## config.mk

```make
export PLATFORM = asap7
export DESIGN_NAME = pwm_ramp_ctrl
export DESIGN_NICKNAME = d
export VERILOG_FILES = /design/src/rtl/pwm_ctrl_pkg.sv /design/src/rtl/pwm_ramp_chan.sv /design/src/rtl/pwm_ramp_ctrl.sv
export SDC_FILE = /design/constraint.sdc
export NUM_CORES = 1
export LEC_CHECK = 0
export ABC_AREA = 0
export BUFFER_PORTS_ARGS = -buffer_cell BUFx2_ASAP7_75t_R
export CAP_MARGIN = 20
export CORE_UTILIZATION = 45
export CORNER = BC
export CTS_CLUSTER_SIZE = 24
export DETAILED_ROUTE_END_ITERATION = 8
export RECOVER_POWER = 100
export SETUP_SLACK_MARGIN = 2.0
export SYNTH_ARGS = -nofsm -noshare
export SYNTH_HDL_FRONTEND = slang
export SYNTH_HIERARCHICAL = 1
export SYNTH_MINIMUM_KEEP_SIZE = 0
export SYNTH_SLANG_ARGS = --single-unit
```

## constraint.sdc

```tcl
# times in ps, capacitances in fF
create_clock -name clk -period 1080 [get_ports clk]
set_input_delay 270 -clock clk [delete_from_list [all_inputs] [get_ports clk]]
set_output_delay 270 -clock clk [all_outputs]
set_load 0.5 [all_outputs]
```

## src/rtl/pwm_ctrl_pkg.sv

```systemverilog
// Shared types for pwm_ramp_ctrl: channel states, the command word and the clamped ramp stepper.
// Build option PWM_RAMP_BYPASS_EN adds the immediate-load flag to the command word.
package pwm_ctrl_pkg;

    localparam int CMD_CH_W   = 8;
    localparam int CMD_DUTY_W = 16;

    typedef enum logic [1:0] {OFF, RAMP, HOLD, STOP} chan_state_t;

    typedef struct packed {
        logic [CMD_CH_W-1:0]   ch;
        logic [CMD_DUTY_W-1:0] duty;
        logic                  en;
`ifdef PWM_RAMP_BYPASS_EN
        logic                  imm;
`endif
    } cmd_t;

    // Differences are taken before stepping, so the result never overshoots tgt or wraps.
    function automatic int unsigned clampStep(input int unsigned cur,
                                              input int unsigned tgt,
                                              input int unsigned step);
        if (tgt > cur) begin
            clampStep = (tgt - cur > step) ? cur + step : tgt;
        end else begin
            clampStep = (cur - tgt > step) ? cur - step : tgt;
        end
    endfunction

endpackage

```

## src/rtl/pwm_ramp_chan.sv

```systemverilog
// One pwm_ramp_ctrl channel: OFF/RAMP/HOLD/STOP FSM with target and current duty registers.
// With PWM_RAMP_BYPASS_EN a command may request an immediate load at the next period tick.
module pwm_ramp_chan
    import pwm_ctrl_pkg::*;
#(
    parameter int WIDTH = 4,
    parameter int STEP  = 1
) (
    input  logic             clk,
    input  logic             reset_n,
    input  logic             stepEvt_i,
`ifdef PWM_RAMP_BYPASS_EN
    input  logic             periodTick_i,
`endif
    input  logic             cmdHit_i,
    input  cmd_t             cmd_i,
    output logic [WIDTH-1:0] duty_o,
    output logic             enable_o,
    output logic             settled_o,
    output logic             settlePulse_o
);
    chan_state_t      state_q, state_d;
    logic [WIDTH-1:0] cur_q, cur_d, tgt_q, tgt_d;
    logic [WIDTH-1:0] tgtEff, stepped, cmdDuty;
    logic             settlePulse_q, settlePulse_d;
    logic             unusedCmdBits;
`ifdef PWM_RAMP_BYPASS_EN
    logic             imm_q, imm_d;
`endif

    assign unusedCmdBits = ^{cmd_i.ch, cmd_i.duty};
    assign cmdDuty       = WIDTH'(cmd_i.duty);
    assign tgtEff        = (state_q == STOP) ? '0 : tgt_q;
    assign stepped       = WIDTH'(clampStep(32'(cur_q), 32'(tgtEff), 32'(STEP)));

    // Step first with the old target, then let a same-edge command override the state.
    always_comb begin
        state_d = state_q;
        cur_d   = cur_q;
        tgt_d   = tgt_q;
`ifdef PWM_RAMP_BYPASS_EN
        imm_d   = imm_q;
`endif
        if (stepEvt_i && (state_q == RAMP || state_q == STOP)) begin
            cur_d = stepped;
            if (stepped == tgtEff) begin
                state_d = (state_q == RAMP) ? HOLD : OFF;
            end
        end
`ifdef PWM_RAMP_BYPASS_EN
        if (imm_q && periodTick_i) begin
            cur_d   = tgt_q;
            state_d = (state_q == STOP) ? OFF : HOLD;
            imm_d   = 1'b0;
        end
`endif
        if (cmdHit_i) begin
            if (cmd_i.en) begin
                tgt_d   = cmdDuty;
                state_d = (cmdDuty == cur_d) ? HOLD : RAMP;
`ifdef PWM_RAMP_BYPASS_EN
                imm_d   = cmd_i.imm;
`endif
            end else if (state_q != OFF) begin
                tgt_d   = '0;
                state_d = STOP;
`ifdef PWM_RAMP_BYPASS_EN
                imm_d   = cmd_i.imm;
`endif
            end
        end
        settlePulse_d = (state_d == HOLD || state_d == OFF) &&
                        (state_q == RAMP || state_q == STOP);
    end

    always_ff @(posedge clk or negedge reset_n) begin
        if (!reset_n) begin
            state_q       <= OFF;
            cur_q         <= '0;
            tgt_q         <= '0;
            settlePulse_q <= 1'b0;
`ifdef PWM_RAMP_BYPASS_EN
            imm_q         <= 1'b0;
`endif
        end else begin
            state_q       <= state_d;
            cur_q         <= cur_d;
            tgt_q         <= tgt_d;
            settlePulse_q <= settlePulse_d;
`ifdef PWM_RAMP_BYPASS_EN
            imm_q         <= imm_d;
`endif
        end
    end

    assign duty_o        = cur_q;
    assign enable_o      = (state_q != OFF);
    assign settled_o     = (state_q == HOLD) || (state_q == OFF);
    assign settlePulse_o = settlePulse_q;

endmodule

```

## src/rtl/pwm_ramp_ctrl.sv

```systemverilog
// Multi-channel duty ramp scheduler in front of NCH pwm blocks: divider, command decode, packing.
// Define PWM_RAMP_BYPASS_EN to add cmd_imm (load target at the next period tick, no ramp).
module pwm_ramp_ctrl
    import pwm_ctrl_pkg::*;
#(
    parameter int WIDTH    = 4,
    parameter int NCH      = 4,
    parameter int RAMP_DIV = 4,
    parameter int STEP     = 1
) (
    input  logic                   clk,
    input  logic                   reset_n,
    input  logic                   period_tick,
    input  logic                   cmd_valid,
    output logic                   cmd_ready,
    input  logic [$clog2(NCH)-1:0] cmd_ch,
    input  logic [WIDTH-1:0]       cmd_duty,
    input  logic                   cmd_en,
`ifdef PWM_RAMP_BYPASS_EN
    input  logic                   cmd_imm,
`endif
    output logic [NCH*WIDTH-1:0]   duty_out,
    output logic [NCH-1:0]         enable_out,
    output logic [NCH-1:0]         settled,
    output logic [NCH-1:0]         settle_pulse
);
    localparam int DIVW = (RAMP_DIV > 1) ? $clog2(RAMP_DIV) : 1;

    logic [DIVW-1:0] div_q, div_d;
    logic            stepEvt, cmdFire;
    logic [NCH-1:0]  cmdHit;
    cmd_t            cmd;

    assign cmd_ready = reset_n;
    assign cmdFire   = cmd_valid && cmd_ready;
    assign stepEvt   = period_tick && (div_q == DIVW'(RAMP_DIV - 1));

    always_comb begin
        cmd      = '0;
        cmd.ch   = CMD_CH_W'(cmd_ch);
        cmd.duty = CMD_DUTY_W'(cmd_duty);
        cmd.en   = cmd_en;
`ifdef PWM_RAMP_BYPASS_EN
        cmd.imm  = cmd_imm;
`endif
    end

    always_comb begin
        div_d = div_q;
        if (period_tick) begin
            div_d = (div_q == DIVW'(RAMP_DIV - 1)) ? '0 : div_q + DIVW'(1);
        end
    end

    always_ff @(posedge clk or negedge reset_n) begin
        if (!reset_n) begin
            div_q <= '0;
        end else begin
            div_q <= div_d;
        end
    end

    // Channel numbers with no matching instance simply hit nothing and are dropped.
    for (genvar k = 0; k < NCH; k++) begin : gChan
        assign cmdHit[k] = cmdFire && (cmd.ch == CMD_CH_W'(k));

        pwm_ramp_chan #(
            .WIDTH (WIDTH),
            .STEP  (STEP)
        ) uChan (
            .clk           (clk),
            .reset_n       (reset_n),
            .stepEvt_i     (stepEvt),
`ifdef PWM_RAMP_BYPASS_EN
            .periodTick_i  (period_tick),
`endif
            .cmdHit_i      (cmdHit[k]),
            .cmd_i         (cmd),
            .duty_o        (duty_out[k*WIDTH +: WIDTH]),
            .enable_o      (enable_out[k]),
            .settled_o     (settled[k]),
            .settlePulse_o (settle_pulse[k])
        );
    end

endmodule
```

==> flow_summary.rst, run 1 <==
.. list-table::
   :header-rows: 1

   * - Metric
     - Value
   * - Outcome
     - complete, no violations
   * - Wire length after detailed routing
     - 1.99 mm
   * - Pin count of the biggest net entering global routing
     - 52
   * - Final period demand of the worst path
     - 638 ps
   * - Post-detailed-placement half-perimeter wirelength
     - 1.54 mm
   * - Worst setup path category
     - primary input to output port
   * - Fraction of synthesized cell area in xor and xnor cells
     - 0.0727
   * - Wire length of the first global-routing pass
     - 3.19 mm
   * - Die outline height
     - 16.4 um
   * - Clock tree from TritonCTS
     - built
   * - Sequential-to-total area share from yosys stat
     - 0.187
   * - Max Root-Sink Buffers
     - 2
   * - Startpoint of the worst register-to-register path
     - gChan[3].uChan/state_q[0]$_DFF_PN0_
   * - Length of the first detailed-routing pass in iterations
     - 4
   * - Gr usage total
     - 0.0894
   * - Critical path, cell by cell
     - BUFx2 -> BUFx2
   * - Die area
     - 268 sq um
   * - Power density over the cells
     - 9560 nW/um^2
   * - Final hold violation count
     - 0
   * - Setup crit end kind
     - output port
   * - Number of diodes added for antenna fixing
     - 0
   * - Net count of the finished layout
     - 820
   * - Worst Path Required
     - 810 ps
   * - Area of the mapped netlist
     - 93.1 sq um
   * - Buffer cell driving the clock tree root
     - BUFx4
   * - Post-synthesis share of cell area spent on and, or, nand and nor gates
     - 0.312
   * - Post-synthesis async set-or-reset flop share
     - 1.00
   * - Via count of the first global-routing pass
     - 6607
   * - Number of gates given a new drive strength after cts
     - 0
   * - Max-cap violations
     - 0
   * - Fraction of synthesized cell area taken by the top area cell type
     - 0.187
   * - Tightest Pin Transition
     - 175 ps
   * - Placer congestion estimate
     - 0.578
   * - Worst supply voltage drop on vdd
     - 1780 uV
   * - Top_reg_cell synth
     - DFFASRHQNx1
   * - Cells on Worst Hold Path
     - 3
   * - Main combinational cell family by area after synthesis
     - compound AO/OA/AOI/OAI gates
   * - Leakage power
     - 54.4 nW
   * - Worst reg2reg path endpoint
     - gChan[3].uChan/settlePulse_o$_DFF_PN0_
   * - Total setup violations reported at the end of the flow
     - 0
   * - Commonest cells in the synthesized netlist
     - INVx1, AO21x1, AND2x2, DFFASRHQNx1, OR3x1
   * - Kind of cell with the highest combined delay on the critical path
     - buffers and inverters
   * - Cell count of the worst reg-to-reg path
     - 14
   * - Horiz. Die Dim
     - 16.4 um
   * - 1st-iter DRT viols
     - 196
   * - Largest stage delay on the critical path
     - 61 ps
   * - Num CTS Buffers
     - 5
   * - Top post-synthesis cells by area
     - DFFASRHQNx1, AO21x1, XNOR2x2
   * - Critical Path AT
     - 368 ps
   * - Dominant cell by count in the synthesized netlist
     - INVx1
   * - Compound-gate portion of the synthesized area
     - 0.315
   * - Per-cell routed wire length
     - 2.20 um
   * - Filler cells
     - 1121
   * - Post-cts hold buffer count
     - 0
   * - Worst setup SP type
     - primary input
   * - Core Footprint
     - 201 sq um
   * - Port Buffers
     - 39
   * - Class of the worst hold path
     - register to register
   * - Site row count
     - 52
   * - Cell repeated most along the worst path
     - BUFx2
   * - Synthesis-to-layout area growth
     - 3.57%
   * - Yosys top cell by area
     - DFFASRHQNx1
   * - Post-synthesis register bit count
     - 46
   * - Final clock period utilization by the worst path
     - 0.591
   * - Antenna violation net count after detailed routing
     - 0
   * - Hold Path Origin
     - div_q[1]$_DFFE_PN0P_
   * - Fraction of final layout cells sized beyond drive strength 1
     - 0.299
   * - Clock-pin slew reported for the worst setup and hold paths after clock tree synthesis
     - 21 ps
   * - Synth Warn #
     - 36
   * - Number of library cell types mapped by synthesis
     - 51
   * - Worst slew margin relative to its limit
     - 0.453
   * - Destination of the worst hold path
     - div_q[1]$_DFFE_PN0P_
   * - Worst reg2reg setup slack
     - 627 ps
   * - DRC violations left
     - 0
   * - TritonCTS sink count
     - 46
   * - Highest Clock Rate
     - 1570 MHz
   * - Critical Path Fanout Max
     - 51
   * - Avg Inst Size Synth
     - 0.123 sq um
   * - Maximum level of the CTS H-tree
     - 2
   * - Post-CTS setup buffers
     - 0
   * - RSZ-0062 raised after global routing
     - false
   * - Via count of the routed design
     - 7316
   * - Starting density of the core
     - 0.463
   * - Via-per-instance ratio
     - 8.08
   * - Slew Limit Fails
     - 0
   * - Maximum clock skew at final layout
     - 2.76 ps
   * - Cell area after placement
     - 96.4 sq um
   * - Final-layout setup total negative slack
     - 0 ps
   * - Arithmetic-cell share of the synthesized area counting full adders, half adders and majority gates
     - 0.0175
   * - CP max-delay cell
     - BUFx2
   * - Post-route cell area
     - 96.4 sq um
   * - Grt ovf
     - 0
   * - Synth Instances
     - 758
   * - Num ports
     - 40
   * - Buffers plus inverters on the worst setup path
     - 2
   * - Insertion delay to the later sink of the worst-skew pair
     - 44 ps
-- flip-flops by register name, indices dropped and copies added (netlist names) --
name and cells:
gChan.uChan/tgt_q 16, gChan.uChan/settlePulse_o 4, gChan.uChan/duty_o 16, gChan.uChan/state_q 8, div_q 2
-- area by class of cell --
cell class	count	area (sq um)	area share
clock buffers	6	0.583	0.00605
clock inverters	2	0.160	0.00166
inverters	94	4.21	0.0437
multi-input cells	569	66.1	0.686
flip-flops and latches	46	17.4	0.181
well taps	104	3.03	0.0314
tie cells	46	2.01	0.0209
repair buffers	39	2.84	0.0295
-- cell families (layout without fill, tap and decap cells) --
logic type | count (synthesis) | after routing
AOI/OAI and AO/OA | 233 | 233
xor gates and xnor gates | 42 | 42
adders and majority gates | 8 | 8
buffers and inverters | 137 | 141
and+or+nand+nor | 286 | 286
other | 6 | 46
DFF | 46 | 46
-- layout by cell type, fill, tap and decap left out, types with 32 or more instances in the layout --
master / n
AND2x2: 49
TIEHIx1: 46
AO21x1: 61
NAND2x1: 34
AND3x1: 38
DFFASRHQNx1: 46
BUFx2: 40
INVx1: 88
OA21x2: 32
OR3x1: 42
-- worst max path at each step --
stage                        from   endpoint  slack, ps  depth (start not counted)
final                     reset_n  cmd_ready        442                          2
after global routing      reset_n  cmd_ready        431                          2
after CTS                 reset_n  cmd_ready        436                          2
after detailed placement  reset_n  cmd_ready        436                          2
after global placement    reset_n  cmd_ready        437                          2
after floorplan           reset_n  cmd_ready        530                          1
-- worst register-to-register path, stage by stage (launching register included) --
cell         delay, ps
DFFASRHQNx1         63
OR2x2               44
AND3x1              29
INVx1               11
FAx1                39
XOR2x2              35
AO21x1              13
AND5x2              35
INVx1               16
OA31x2              19
OR4x1               35
NAND3x1             17
AND5x1              34
AND4x1              28
OA211x2             22
-- through the flow --
step                      instances  total power, mW  hold WS (ps)   util  setup slack, ps
after floorplan                 798            0.846          45.9      -              530
after global placement          898            0.882          47.2  0.480              437
after CTS                       906            0.924          48.0  0.484              436
after global routing            906            0.958          50.3  0.480              431
after detailed placement        898            0.888          47.6  0.480              436
final                           906            0.922          47.1  0.480              442
-- power breakdown --
| part | leakage [nW] | total (mW) | switching, mW | internal, mW |
|---|---|---|---|---|
| clock | 0.538 | 0.0364 | 0.0229 | 0.0135 |
| sequential | 5.22 | 0.154 | 0.0624 | 0.0919 |
| combinational | 48.7 | 0.731 | 0.374 | 0.357 |
-- per-layer routing --
metal / up-vias / wire length, um / track usage
M1: 2754 / - / -
M2: 4149 / 806 / 0.227
M3: 394 / 980 / 0.180
M4: 19 / 180 / 0.0170
M5: 0 / 22 / 0.00889
M6: 0 / 0 / 0
M7: - / 0 / 0
(Power assumes the default switching activity.)
==> run 2: changes to the inputs <==
- clock period: 1080 -> 590 ps (I/O delays scaled with it)
==> run 2 against run 1 <==
Against the previous run: die area is the same; clock skew increased by 1.2 ps; non-clock buffer count up 1; sequential share of layout area barely moved; largest power group unchanged.
==> flow_summary.rst, run 2 (same netlist as run 1, synthesis figures left out) <==
.. list-table::
   :header-rows: 1

   * - Metric
     - Value
   * - Site row count
     - 52 (unchanged)
   * - Pin count of the biggest net entering global routing
     - 52 (unchanged)
   * - Number of gates given a new drive strength after cts
     - 0 (unchanged)
   * - Leakage power
     - 54.3 nW (-0.25%)
   * - Area of the multi-input gates
     - 66.0 sq um (-0.22%)
   * - Core Footprint
     - 201 sq um (unchanged)
   * - Most frequent cells in the layout
     - INVx1, AO21x1, AND2x2, DFFASRHQNx1, TIEHIx1
   * - Fraction of final layout cells sized beyond drive strength 1
     - 0.295 (-0.00411)
   * - Max-cap violations
     - 0 (unchanged)
   * - Worst supply voltage drop on vdd
     - 3730 uV (+110%)
   * - DRC violations left
     - 0 (unchanged)
   * - Highest Clock Rate
     - 2230 MHz
   * - Outcome
     - complete, no violations
   * - Synthesis-to-layout area growth
     - 3.81%
   * - Via count of the routed design
     - 7240 (-1.0%)
   * - Critical path, cell by cell
     - OR2x2 -> AND3x1 -> INVx1 -> FAx1 -> XOR2x2 -> AO21x1 -> AND5x1 -> INVx1 -> OA31x2 -> OR4x1 -> NAND3x1 -> AND5x2 -> AND4x1 -> OA211x2
   * - Via count of the first global-routing pass
     - 6628 (+0.32%)
   * - Tightest Pin Transition
     - 182 ps (+6.99 ps)
   * - Wire length of the first global-routing pass
     - 3.26 mm (+2.2%)
   * - Cell count of the worst reg-to-reg path
     - 14 (unchanged)
   * - Maximum level of the CTS H-tree
     - 2 (unchanged)
   * - Num ports
     - 40 (unchanged)
   * - Slew Limit Fails
     - 0 (unchanged)
   * - Setup crit end kind
     - register
   * - Post-cts hold buffer count
     - 0 (unchanged)
   * - Overall power
     - 1.69 mW (+83%)
   * - Largest stage delay on the critical path
     - 61 ps (about the same)
   * - Via-per-instance ratio
     - 7.98 (-1.1%)
   * - Final period demand of the worst path
     - 448 ps
   * - Placer congestion estimate
     - 0.604 (+4.6%)
   * - Gr usage total
     - 0.0910 (+0.00161)
   * - Maximum clock skew at final layout
     - 3.95 ps (+1.19 ps)
   * - Worst slew margin relative to its limit
     - 0.432 (-0.0219)
   * - Post-detailed-placement half-perimeter wirelength
     - 1.60 mm (+4.1%)
   * - Final hold violation count
     - 0 (unchanged)
   * - Storage element area
     - 17.4 sq um (unchanged)
   * - WP depth
     - 14 (+12)
   * - Buffers plus inverters on the worst setup path
     - 2 (unchanged)
   * - Buffer cell driving the clock tree root
     - BUFx4
   * - Grt ovf
     - 0 (unchanged)
   * - Final-layout setup total negative slack
     - 0 ps (unchanged)
   * - Wire length after detailed routing
     - 2.04 mm (+2.7%)
   * - Post-CTS setup buffers
     - 0 (unchanged)
   * - Number of diodes added for antenna fixing
     - 0 (unchanged)
   * - 1st-iter DRT viols
     - 189 (-3.6%)
   * - Worst Path Required
     - 622 ps (-188 ps)
   * - Critical Path Fanout Max
     - 18 (-65%)
   * - Max Root-Sink Buffers
     - 2 (unchanged)
   * - Horiz. Die Dim
     - 16.4 um (unchanged)
   * - Insertion delay to the later sink of the worst-skew pair
     - 45 ps (+2 ps)
   * - Worst setup SP type
     - register
   * - Critical Path AT
     - 480 ps (+112 ps)
   * - Most frequent standard cell in the layout excluding fill and tap cells
     - INVx1
   * - Total setup violations reported at the end of the flow
     - 0 (unchanged)
   * - Starting density of the core
     - 0.463 (unchanged)
   * - Die outline height
     - 16.4 um (unchanged)
   * - Filler cells
     - 1073 (-4.3%)
   * - Cell repeated most along the worst path
     - INVx1
   * - Port Buffers
     - 39 (unchanged)
   * - Cells on Worst Hold Path
     - 3 (unchanged)
   * - CP max-delay cell
     - DFFASRHQNx1
   * - Length of the first detailed-routing pass in iterations
     - 4 (unchanged)
   * - Cell area after placement
     - 96.5 sq um (about the same)
   * - Class of the worst hold path
     - register to register
   * - Clock tree from TritonCTS
     - built
   * - Per-cell routed wire length
     - 2.25 um (+2.6%)
   * - Net count of the finished layout
     - 821 (+0.12%)
   * - Post-route cell area
     - 96.7 sq um (+0.23%)
   * - Clock-pin slew reported for the worst setup and hold paths after clock tree synthesis
     - 22 ps (+2 ps)
   * - Power density over the cells
     - 17500 nW/um^2 (+83%)
   * - Kind of cell with the highest combined delay on the critical path
     - simple AND/OR/NAND/NOR gates
   * - Worst setup path category
     - register to register
   * - Antenna violation net count after detailed routing
     - 0 (unchanged)
   * - RSZ-0062 raised after global routing
     - false
   * - TritonCTS sink count
     - 46 (unchanged)
   * - Final clock period utilization by the worst path
     - 0.759
   * - Num CTS Buffers
     - 5 (unchanged)
   * - Die area
     - 268 sq um (unchanged)
==> run 2: power breakdown <==
part / internal (mW) / switching (mW) / total, mW
registers: 0.168 / 0.114 / 0.282
clock network: 0.0251 / 0.0465 / 0.0716
logic: 0.648 / 0.687 / 1.34
==> run 2: final cells by class <==
type | count | area share
Clock buffer | 5 | 0.00528
Timing Repair Buffer | 40 | 0.0302
Clock inverter | 3 | 0.00543
Tie cell | 46 | 0.0208
Sequential cell | 46 | 0.180
Multi-Input combinational cell | 569 | 0.683
Inverter | 94 | 0.0436
Tap cell | 104 | 0.0314
==> run 2: metal layers <==
layer  wire length [um]  track usage  vias up
M6                    0            0        0
M2                  821        0.222     4104
M3                 1040        0.194      365
M4                  169       0.0164       16
M1                    -            -     2755
M7                    0            0        -
M5                   13      0.00567        0
==> run 2: path summary, 6_finish.rpt <==
check	to	start	slack (ps)
min in group asynchronous	gChan[0].uChan/duty_o[0]$_DFF_PN0_	reset_n	134
setup / recovery	gChan[3].uChan/settlePulse_o$_DFF_PN0_	gChan[3].uChan/state_q[0]$_DFF_PN0_	142
max in group asynchronous	gChan[2].uChan/tgt_q[2]$_DFFE_PN0P_	reset_n	408
setup reg to reg	gChan[3].uChan/settlePulse_o$_DFF_PN0_	gChan[3].uChan/state_q[0]$_DFF_PN0_	142
hold / removal	div_q[1]$_DFFE_PN0P_	div_q[1]$_DFFE_PN0P_	47
hold reg to reg	div_q[1]$_DFFE_PN0P_	div_q[1]$_DFFE_PN0P_	47
==> run 2: worst register-to-register path, stage by stage, from the launching register on <==
cell         delay (ps)
DFFASRHQNx1          61
OR2x2                42
AND3x1               29
INVx1                11
FAx1                 38
XOR2x2               35
AO21x1               11
AND5x1               39
INVx1                18
OA31x2               19
OR4x1                34
NAND3x1              18
AND5x2               32
AND4x1               28
OA211x2              22
==> run 2: through the flow <==
step	hold WS, ps	instances	worst slack [ps]	utilization
3_3_place_gp	46.8	899	160	0.480
2_1_floorplan	45.9	798	166	-
6_report	47.4	907	142	0.481
4_1_cts	48.1	907	151	0.485
5_1_grt	50.5	907	128	0.481
3_5_place_dp	47.7	899	154	0.480
